--- src/rtl/fetch_controller.sv ---
// rtl/fetch_controller.sv - instruction fetch sequencer: paired cache lookup, miss refill, redirect handling
module fetch_controller #(
  parameter int              XLEN     = 32,
  parameter logic [XLEN-1:0] RESET_PC = '0
) (
  input  logic                 clk,
  input  logic                 reset,
  input  logic                 delete_tagged,
  input  logic                 redirect_valid,
  input  logic [XLEN-1:0]      redirect_address,
  input  logic                 stop,
  input  logic [1:0]           hit,
  output logic                 cache_read,
  output logic [1:0][XLEN-1:0] cache_address,
  output logic                 refill_req,
  output logic [XLEN-1:0]      refill_address,
  input  logic                 refill_ack,
  output logic                 fetch_valid,
  output logic [15:0]          miss_count
);

  typedef enum logic [1:0] {
    RUN   = 2'd0,
    MISS  = 2'd1,
    RETRY = 2'd2
  } state_t;

  state_t          state;
  logic [XLEN-1:0] pc;
  logic [XLEN-1:0] pc_plus4;
  logic [XLEN-1:0] pc_plus8;
  logic [XLEN-1:0] redirect_pc;
  logic            pend_valid;
  logic [XLEN-1:0] pend_pc;

  assign pc_plus4    = pc + XLEN'(4);
  assign pc_plus8    = pc + XLEN'(8);
  assign redirect_pc = redirect_address & ~XLEN'(3);

  assign cache_read       = (state == RUN);
  assign cache_address[0] = pc;
  assign cache_address[1] = pc_plus4;

  always_ff @(posedge clk or negedge reset) begin
    if (!reset) begin
      state          <= RUN;
      pc             <= RESET_PC;
      fetch_valid    <= 1'b0;
      refill_req     <= 1'b0;
      refill_address <= '0;
      miss_count     <= '0;
      pend_valid     <= 1'b0;
      pend_pc        <= '0;
    end else begin
      fetch_valid <= 1'b0;
      case (state)
        RUN: begin
          // Redirect outranks miss, stop and flush; a miss still refills under stop.
          if (redirect_valid) begin
            pc <= redirect_pc;
          end else if (hit != 2'b11) begin
            state          <= MISS;
            refill_req     <= 1'b1;
            refill_address <= hit[0] ? pc_plus4 : pc;
            if (miss_count != 16'hFFFF) miss_count <= miss_count + 16'd1;
          end else if (!stop && !delete_tagged) begin
            pc          <= pc_plus8;
            fetch_valid <= 1'b1;
          end
        end
        MISS: begin
          if (refill_ack) begin
            refill_req <= 1'b0;
            state      <= RETRY;
            pend_valid <= 1'b0;
            if (redirect_valid)  pc <= redirect_pc;
            else if (pend_valid) pc <= pend_pc;
          end else if (redirect_valid) begin
            pend_valid <= 1'b1;
            pend_pc    <= redirect_pc;
          end
        end
        RETRY: begin
          state <= RUN;
          if (redirect_valid) pc <= redirect_pc;
        end
        default: state <= RUN;
      endcase
    end
  end

endmodule

--- config.mk ---
export PLATFORM = ihp-sg13g2
export DESIGN_NAME = fetch_controller
export DESIGN_NICKNAME = d
export VERILOG_FILES = /design/src/rtl/fetch_controller.sv
export SDC_FILE = /design/constraint.sdc
export NUM_CORES = 1
export LEC_CHECK = 0
export ABC_AREA = 1
export BUFFER_PORTS_ARGS = -buffer_cell sg13g2_buf_2
export CAP_MARGIN = 40
export CORE_AREA = 18 18 171 174
export CTS_CLUSTER_DIAMETER = 120
export DETAILED_ROUTE_END_ITERATION = 12
export DIE_AREA = 0 0 189 192
export PLACE_DENSITY = 0.85
export SYNTH_ARGS = -nofsm -noshare
export SYNTH_HDL_FRONTEND = slang
export SYNTH_SLANG_ARGS = --single-unit
--- constraint.sdc ---
create_clock -name clk -period 2.15 [get_ports clk]
set_input_delay 0.43 -clock clk [delete_from_list [all_inputs] [get_ports clk]]
set_output_delay 0.43 -clock clk [all_outputs]
set_load 0.02 [all_outputs]
Yosys cells after proc, flatten, opt, wreduce, memory -nomap -nowiden:

Cells that the tools add are included.

* bits in registers: 115
* input bits: 40
* output and inout port bits: 115
* word-level logic and storage cells: 61

* $add $sub $neg: 3
* equal/unequal tests: 11
* muxes and demuxes: 23
* bitwise logic cells: 2
* reduce and logical (&&, ||, !) cells: 14

Operators with widths (count)
* $mux W32: 8
* $pmux W32 S3: 1
* $add A32 B3 Y32 const B: 1
* $add A32 B4 Y32 const B: 1
* $add A16 B1 Y16 const B: 1
* $ne A16 B16 Y1 const B: 1
* $mux W1: 9
* $reduce_and A3 Y1: 3
* $ne A2 B2 Y1 const B: 4
* $reduce_and A4 Y1: 2
* $mux W2: 3
* $ne A3 B3 Y1 const B: 2
* $reduce_and A6 Y1: 1
* $pmux W2 S2: 1
* $reduce_bool A2 Y1: 2
* $ne A3 B2 Y1 const B: 1
* $reduce_bool A3 Y1: 1
* $eq A2 B1 Y1 const B: 1
* $eq A2 B2 Y1 const B: 1
* $logic_not A1 Y1: 2
* $logic_not A2 Y1: 1
* $ne A2 B1 Y1 const B: 1
* $not A1 Y1: 2
* $pmux W1 S2: 1
* 2 further kinds: 2

Logic depth before layout (Yosys ltp):

Gate-level depths: netlist of the first run.

* depth in word-level cells: 6
* gate-level depth with buffers: 12
* depth with buffers taken out: 11

Worst setup path before layout of the first run:

OpenSTA, ideal clock, no wires.

* path kind: reg-to-output
* start point: register pc[3]
* end point: output port cache_address[60] (netlist bit)
* arrival: 1.590 ns
* required time: 1.720 ns
* path slack: 0.130 ns
* cell stages (with the launch flop): 10
* path buffers: 0
* cells stage by stage: dfrbpq_1 -> nand2_2 -> nor4_2 -> nand4_1 -> nor2_2 -> nand2_2 -> nor2_2 -> nand2_1 -> and2_1 -> a21oi_1

RTL lines
* from (decl): line 29 `logic [XLEN-1:0] pc;`
* from (signal assigned): line 60 `pc <= redirect_pc;`
* from (signal assigned): line 67 `pc <= pc_plus8;`
* from (signal assigned): line 76 `if (redirect_valid) pc <= redirect_pc;`
* to (decl): line 14 `output logic [1:0][XLEN-1:0] cache_address,`

==> results.md, run 1 <==
Outcome:
- The flow ran to the end, but the final reports show violations.
- The final reports fail on max-fanout violations, negative setup slack.

STA:
- The minimum clock period is 2290 ps.
- The remaining max-slew budget at the tightest pin is 85.8%.
- The total setup violations reported at the end of the flow is 11.
- The count of final hold-check violations came to 0.
- The share of the clock period used by the worst path after layout is 107%.
- Setup repair after global routing could not meet its margin everywhere.
- The worst clock skew is 13.6 ps.
- The worst path setup slack after routing is -145 ps.
- The timing-limited maximum frequency is 0.436 GHz.
- The count of final max-slew check failures is 0.
- At the pin with the least slew margin, the transition time is 355 ps.
- The max-fanout violation count is 1.

Synthesis:
- Sequential cells were found to cover 47.4% of the synthesized design area.
- The number of library cell types mapped by synthesis is 33.
- For this run, the number of Yosys warnings is 1.
- The post-synthesis xor/xnor area fraction is 3.54%.
- Synthesis inferred 111 register bits.
- The post-synthesis instance area is 11,500 µm².
- The mean area per synthesized cell is 14.6 µm².
- After synthesis, the share of cell area in mux cells is 2.06%.
- The synthesized netlist devotes 17.8% of its cell area to compound gates.
- By area, the combinational part of the netlist is dominated by simple AND/OR/NAND/NOR gates.
- The synthesized-area fraction occupied by and/or/nand/nor cells is 20.9%.
- The post-synthesis instance total is 786.

Power and ir drop:
- The leakage power is 676 nW.
- The largest voltage drop on the vdd net is 13,000 µV.
- For this design the ratio of total power to cell area is 666 nW/µm².
- The total power after layout is 9.66 mW.

Placed design:
- At the end of routability-driven placement, the weighted congestion stood at 0.526.
- The total of buffers placed on input and output ports is 146.
- Once placement finished, the instance area stood at 13,100 µm².
- The wire-length estimate of the detail-placed layout is 22,000 µm.

Drt:
- The number of antenna-violating nets in the routed design is 0.
- For this run, the detailed router's first-pass iteration total came to 5.
- Dividing the detail-routed via count by the number of cells gives 6.35.
- The mean routed wirelength per cell is 26.9 µm.
- The initial detailed-routing violation count is 647.
- Summed over all layers, the routed wires come to 28,400 µm.
- The residual DRC count is 0.
- Across all layers, the routed design uses 6,709 vias.

Worst setup path:
- The type of element launching the critical path is a flip-flop.
- The class of the most critical setup path is reg -> out.
- STA classifies the critical path endpoint as an output pin.
- Data arrives at the worst endpoint at 1860 ps.
- The maximum fanout encountered on the critical timing path is 3.
- The required time of the worst setup path is 1720 ps.

Clocking:
- The number of clock sinks seen by CTS is 111.
- Counting the buffers created by CTS gives 17.
- The CTS root buffer is buf_8.
- The clock-pin transition on the worst setup and hold timing paths is 30 ps.
- The clock latency on the worst-skew pair is 300 ps.
- The deepest clock path buffer count is 2.
- The CTS tree is done.
- The H-tree depth is 4.
- The number of hold buffers added after CTS was 0.

Layout:
- The share of post-route cells with drive strength above 1 is 22.4%.
- Once layout is done, the placed cells without fillers occupy 14,500 µm².
- Summing all multi-input logic gate instances after layout gives 5210 µm².
- The final-layout fill cell count is 1,173.
- Across the whole layout, storage elements account for 5450 µm².
- The number of nets in the layout is 1,097.
- The total inserted antenna cells is 0.
- The area added between synthesis and finish is 26.3%.

Die:
- The initial utilization of the core area, before any placement, comes to 48.5%.
- 155 I/O pins were placed.
- In this run the horizontal extent of the chip is 189 µm.
- The standard cell core area is 23,700 µm².
- During tapcell insertion the tool placed 0 well taps.
- The y dimension of the die is 192 µm.
- The die covers 36,300 µm².
- In this run the core area contains 41 standard-cell rows.

Global route:
- The overall routing resource usage is 9.98%.
- The first global-routing pass estimated 41,200 µm of wire.
- The pin count of the biggest net entering global routing is 17.
- The via count of the first global-routing pass was 6,182.
- The initial antenna violation count is 0.
- For this run the aggregate overflow at the end of global routing stands at 0.

Min path:
- The class of the most critical hold timing path is reg -> reg.

Flow run:
- Across the run, the number of max-cap violations was 0.
cell families after synthesis:
logic type,after synthesis
XOR/XNOR,28
buffers and inverters,146
other,1
multiplexers,13
AO/OA/AOI/OAI,201
flip-flops,111
AND/OR/NAND/NOR,286
metrics by stage:
| stage | setup TNS [ps] | util (%) | setup slack (ps) | cells | hold slack, ps |
|---|---|---|---|---|---|
| floorplan | 0 | - | 130 | 791 | 262 |
| CTS | 0 | 59.5 | 0.457 | 1022 | 288 |
| detailed placement | 0 | 55.5 | 175 | 982 | 286 |
| finish | -620 | 61.3 | -145 | 1056 | 293 |
| global placement | 0 | 55.5 | 216 | 982 | 278 |
| global route | -2600 | 61.3 | -262 | 1056 | 277 |
where the power goes:
group / switching [mW] / internal [mW]
logic: 2.28 / 1.33
clock network: 0.544 / 1.11
registers: 0.435 / 3.95
total: 3.26 / 6.39
layout make-up:
cell class                 instances  share of cell area (%)
clock buffer                      17                    5.17
clock inverter                     1                  0.0375
inverter                          94                    3.64
multi-input combinational        528                    35.9
sequential                       111                    37.6
tie                                6                   0.300
timing repair buffer             299                    17.4
cell usage in the layout (no fill, tap or decap):
cell type / n
nand2_1: 90
and2_2: 1
a221oi_1: 19
inv_4: 1
mux2_1: 13
nor3_2: 8
a22oi_1: 53
nand2_2: 18
dfrbpq_2: 5
nor2_1: 65
xor2_1: 4
nor2b_1: 9
xnor2_1: 24
nor4_2: 1
nand2b_2: 2
inv_2: 6
tielo: 6
nand2b_1: 3
a21oi_2: 6
nor4_1: 4
buf_8: 5
nand4_1: 7
nand3_1: 53
buf_16: 16
nor2_2: 11
buf_1: 138
o21ai_1: 70
a21o_1: 2
nand3b_1: 5
and3_1: 4
a21oi_1: 51
inv_1: 88
buf_2: 157
nor3_1: 4
dfrbpq_1: 106
and2_1: 1
flip-flops by register name (all words and copies together) (netlist names):
name and flops:
pend_pc 30, pend_valid 1, fetch_valid 1, refill_address 30
miss_count 16, pc 30, refill_req 1, state 2
timing repair:
item / in CTS / in global routing
setup buffers: 22 / 34
resized for setup: 13 / 33
pin swaps: 10 / 21
setup endpoints to repair: 15 / 26
routing by layer:
metal	GRT usage, %	share of wire [%]	vias to the layer above	routed length, µm
Metal1	-	-	3296	-
Metal2	25.3	47	2979	13200
Metal3	15.3	43	428	12200
Metal4	0.716	11	6	3010
Metal5	0	0.039	-	11
worst paths after layout:
path	cells after the start	to	startpoint	slack, ps
min in group asynchronous	1	refill_address[23]	reset	400
max in group asynchronous	4	pend_pc[25]	reset	1180
worst max register to register	21	pc[30]	pc[4]	-60
worst min register to register	2	refill_address[23]	refill_address[23]	290
worst max-delay path	12	cache_address[62]	pc[4]	-140
worst min-delay path	2	refill_address[23]	refill_address[23]	290
cell usage after synthesis:
| cell | count | area share [%] |
|---|---|---|
| nor3_1 | 9 | 0.71 |
| a21o_1 | 2 | 0.22 |
| o21ai_1 | 70 | 5.5 |
| nor2b_1 | 9 | 0.71 |
| nor4_1 | 4 | 0.38 |
| buf_8 | 2 | 0.41 |
| and2_1 | 2 | 0.16 |
| buf_1 | 46 | 2.9 |
| a21oi_2 | 2 | 0.25 |
| and3_1 | 4 | 0.44 |
| nand3b_1 | 5 | 0.55 |
| nand2_1 | 102 | 6.4 |
| a22oi_1 | 53 | 5.0 |
| a221oi_1 | 19 | 2.4 |
| nor2_2 | 6 | 0.57 |
| mux2_1 | 13 | 2.1 |
| a21oi_1 | 55 | 4.3 |
| nor3_2 | 3 | 0.43 |
| nor4_2 | 1 | 0.19 |
| buf_4 | 3 | 0.38 |
| nand4_1 | 7 | 0.66 |
| xnor2_1 | 24 | 3.0 |
| nand2b_2 | 1 | 0.13 |
| tielo | 1 | 0.063 |
| nand2b_1 | 4 | 0.32 |
| xor2_1 | 4 | 0.51 |
| nand2_2 | 6 | 0.57 |
| buf_2 | 1 | 0.079 |
| inv_1 | 89 | 4.2 |
| nand3_1 | 53 | 4.2 |
| inv_2 | 5 | 0.32 |
| nor2_1 | 70 | 4.4 |
| dfrbpq_1 | 111 | 47 |
worst max-delay path: stages (launching register included):
cell      delay [ps]
dfrbpq_2         190
nand2_2           70
nor4_2           200
nand3_1          150
buf_2            130
nor3_2           140
and2_2           160
nand3_1          110
buf_1            110
nand2_2           40
nand2_2           50
o21ai_1           70
buf_2            140
Note: power is estimated with default switching activity, not from simulation.
==> run 2: changes to the inputs <==
==> constraint.sdc (replaced) <==
create_clock -name clk -period 2.15 [get_ports clk]
set_input_delay 0.43 -clock clk [delete_from_list [all_inputs] [get_ports clk]]
set_output_delay 0.43 -clock clk [all_outputs]
set_load 0.05 [all_outputs]
==> results.md, run 2 (synthesized netlist as in run 1, its figures left out) <==
STA:
- The actual transition at the worst max-transition pin is 273 ps.
- The count of final max-slew check failures is 0.
- The timing-limited maximum frequency is 0.448 GHz.
- The count of final hold-check violations is 0.
- Dividing the final minimum period by the clock period gives 104%.
- The clock arrives with 19.6 ps of skew.
- The tightest hold path in the finished design has a slack of 285 ps.
- The worst path in the final design needs a cycle of 2230 ps, including I/O delays and setup.
- In the final timing run, aggregate negative setup slack is -269 ps.
- Setup repair after global routing could not meet its margin everywhere.
- The remaining max-slew budget at the tightest pin is 89.1%.
- The max-fanout violation count is 1.
- The worst path setup slack after routing is -80.2 ps.
- Setup violations remaining at the end of the flow were counted as 7.

Die:
- The number of top-level pins is 155.
- The core region is 23,700 µm².
- The row count is 41.
- The well tap count is 0.
- The area of the die is 36,300 µm².
- The y dimension of the die is 192 µm.
- The initial utilization of the core area, before any placement, comes to 48.5%.
- The die is 189 µm wide.

Layout:
- The share of post-route cells with drive strength above 1 is 22.6%.
- The area added between synthesis and finish is 28.4%.
- The largest registers in the layout are pc x30, pend_pc x30, refill_address x30.
- The most common cell after layout, fill and taps aside is buf_1.
- In the layout the commonest cells are buf_1, buf_2, dfrbpq_1, nand2_1, inv_1.
- The repair_antennas step left the layout with diodes totalling 0.
- For this run, the post-layout net count is 1,087.
- The cell area after layout is 14,700 µm².

Worst setup path:
- In this run the critical register-to-register path is launched from miss_count[0].
- The arrival time at the worst endpoint is 1800 ps.
- The required time of the worst setup path is 1720 ps.
- In this run the worst path has a maximum fanout of 4.
- The type of element launching the critical path is a flip-flop.
- The endpoint type of the worst setup path is an output pin.
- The beginning of the critical path is pc[16].
- The class of the most critical setup path is reg -> out.

Clocking:
- Clock tree synthesis selected as its root buffer the cell buf_8.
- The clock-pin transition on the worst setup and hold timing paths is 30 ps.
- The clock drives 111 sinks.
- After clock tree synthesis, the flow added hold-fix buffers numbering 0.
- The number of buffers inserted during clock tree synthesis is 17.
- The clock tree synthesis step divided the H-tree into 4 levels.
- In this run the deepest clock path goes through 2 buffers.
- For the worst-skew pair, the clock arrives at the later sink with an insertion delay of 310 ps.
- TritonCTS built the clock tree.

Placed design:
- Routability-driven placement finished with a final weighted congestion of 0.521.
- The wire-length estimate of the detail-placed layout is 22,000 µm.
- The total of buffers placed on input and output ports is 146.
- In this run the cell area measured after placement is 13,100 µm².

Power and ir drop:
- The switching power share of the total is 39.8%.
- In this run, the combinational gates consume 44.4% of the power.
- The switching component of the power is 4.42 mW.
- The largest voltage drop on the vdd net is 6310 µV.
- The part of the total power dissipated in the clock network is 16.1%.
- Summed over all cells, the static leakage comes to 667 nW.
- The power density over cell area is 753 nW/µm².
- Of the total power, registers draw 39.5%.
- The total power after layout is 11.1 mW.
- The internal portion of total power is 6.68 mW.

Global route:
- Entering global routing, the biggest net connects 17 pins.
- The total overflow left after global routing is 0.
- The first global-routing pass estimated 41,600 µm of wire.
- The via count of the first global-routing pass is 6,200.
- The initial antenna violation count is 0.
- Global routing used 10.1% of the available tracks across all layers.

Drt:
- The number of antenna-violating nets in the routed design is 0.
- Summed over all layers, the routed wires come to 29,100 µm.
- The number of optimization iterations in the first detailed-route pass is 5.
- For this run, design rule violations remaining after detail routing come to 0.
- Dividing the detail-routed wire length by the instance count gives 27.4 µm.
- After detailed routing, the number of vias per cell comes to 6.32.
- The via total after detailed routing is 6,704.
- After the first detailed-routing iteration, the DRC count stood at 712.

Min path:
- The hold path startpoint is refill_address[3].
- The worst hold path belongs to the class reg -> reg.

Outcome:
- The checks that failed: max-fanout violations, negative setup slack.
- The flow ran to the end, but the final reports show violations.

Flow run:
- The max-capacitance violation count is 0.
==> run 2: cell count changes in the layout (fill, tap and decap cells not counted), sizes merged <==
cell	before	now
buf	316	320
==> run 2: worst max-delay path, stage by stage (launching register included) <==
cell	delay, ps
dfrbpq_1	240
nand2_2	110
nor3_2	130
nand3_1	130
nor3_2	120
nand4_1	240
xnor2_1	210
nand2_1	100
o21ai_1	70
buf_4	170
==> run 2: repair_timing <==
action | in CTS | in global routing
pin swaps | 7 | 17
endpoints found under the setup margin | 19 | 33
resized for setup | 17 | 56
setup buffers | 9 | 37
==> run 2: final timing paths <==
path                                 endpoint  slack [ps]  cells past startpoint
setup / recovery            cache_address[57]         -80                      9
setup reg to reg                miss_count[6]         260                     13
min in group asynchronous               pc[9]         390                      1
hold / removal              refill_address[3]         290                      2
hold reg to reg             refill_address[3]         290                      2
max in group asynchronous  refill_address[28]        1220                      3
==> run 2: layer usage <==
| layer | GRT usage [%] | routed length, µm |
|---|---|---|
| Metal2 | 25.6 | 14000 |
| Metal5 | 0 | 66 |
| Metal3 | 15.3 | 12100 |
| Metal4 | 0.804 | 2830 |
==> run 2: power by group through the flow <==
| stage | logic [mW] | registers, mW | clock network [mW] |
|---|---|---|---|
| after floorplan | 2.12 | 5.24 | 0 |
| after global placement | 4.36 | 4.36 | 0 |
| after detailed placement | 4.42 | 4.39 | 0 |
| after CTS | 4.52 | 4.38 | 1.80 |
| after global routing | 5.24 | 4.47 | 1.89 |
| final | 4.93 | 4.39 | 1.78 |
==> run 2: stage by stage <==
step	instances	utilization (%)	setup WS, ps
finish	1060	62.3	-80.2
global route	1060	62.3	-242
CTS	1023	59.8	-13.4
detailed placement	982	55.6	167
global placement	982	55.6	212
floorplan	791	-	6.80
==> run 2: cell type report <==
class	instances	area [µm²]
Multi-Input combinational cell	528	5250
Fill cell	1165	8920
Sequential cell	111	5450
Timing Repair Buffer	289	2610
Inverter	94	528
Tie cell	6	43.5
Clock inverter	1	5.44
Clock buffer	31	851
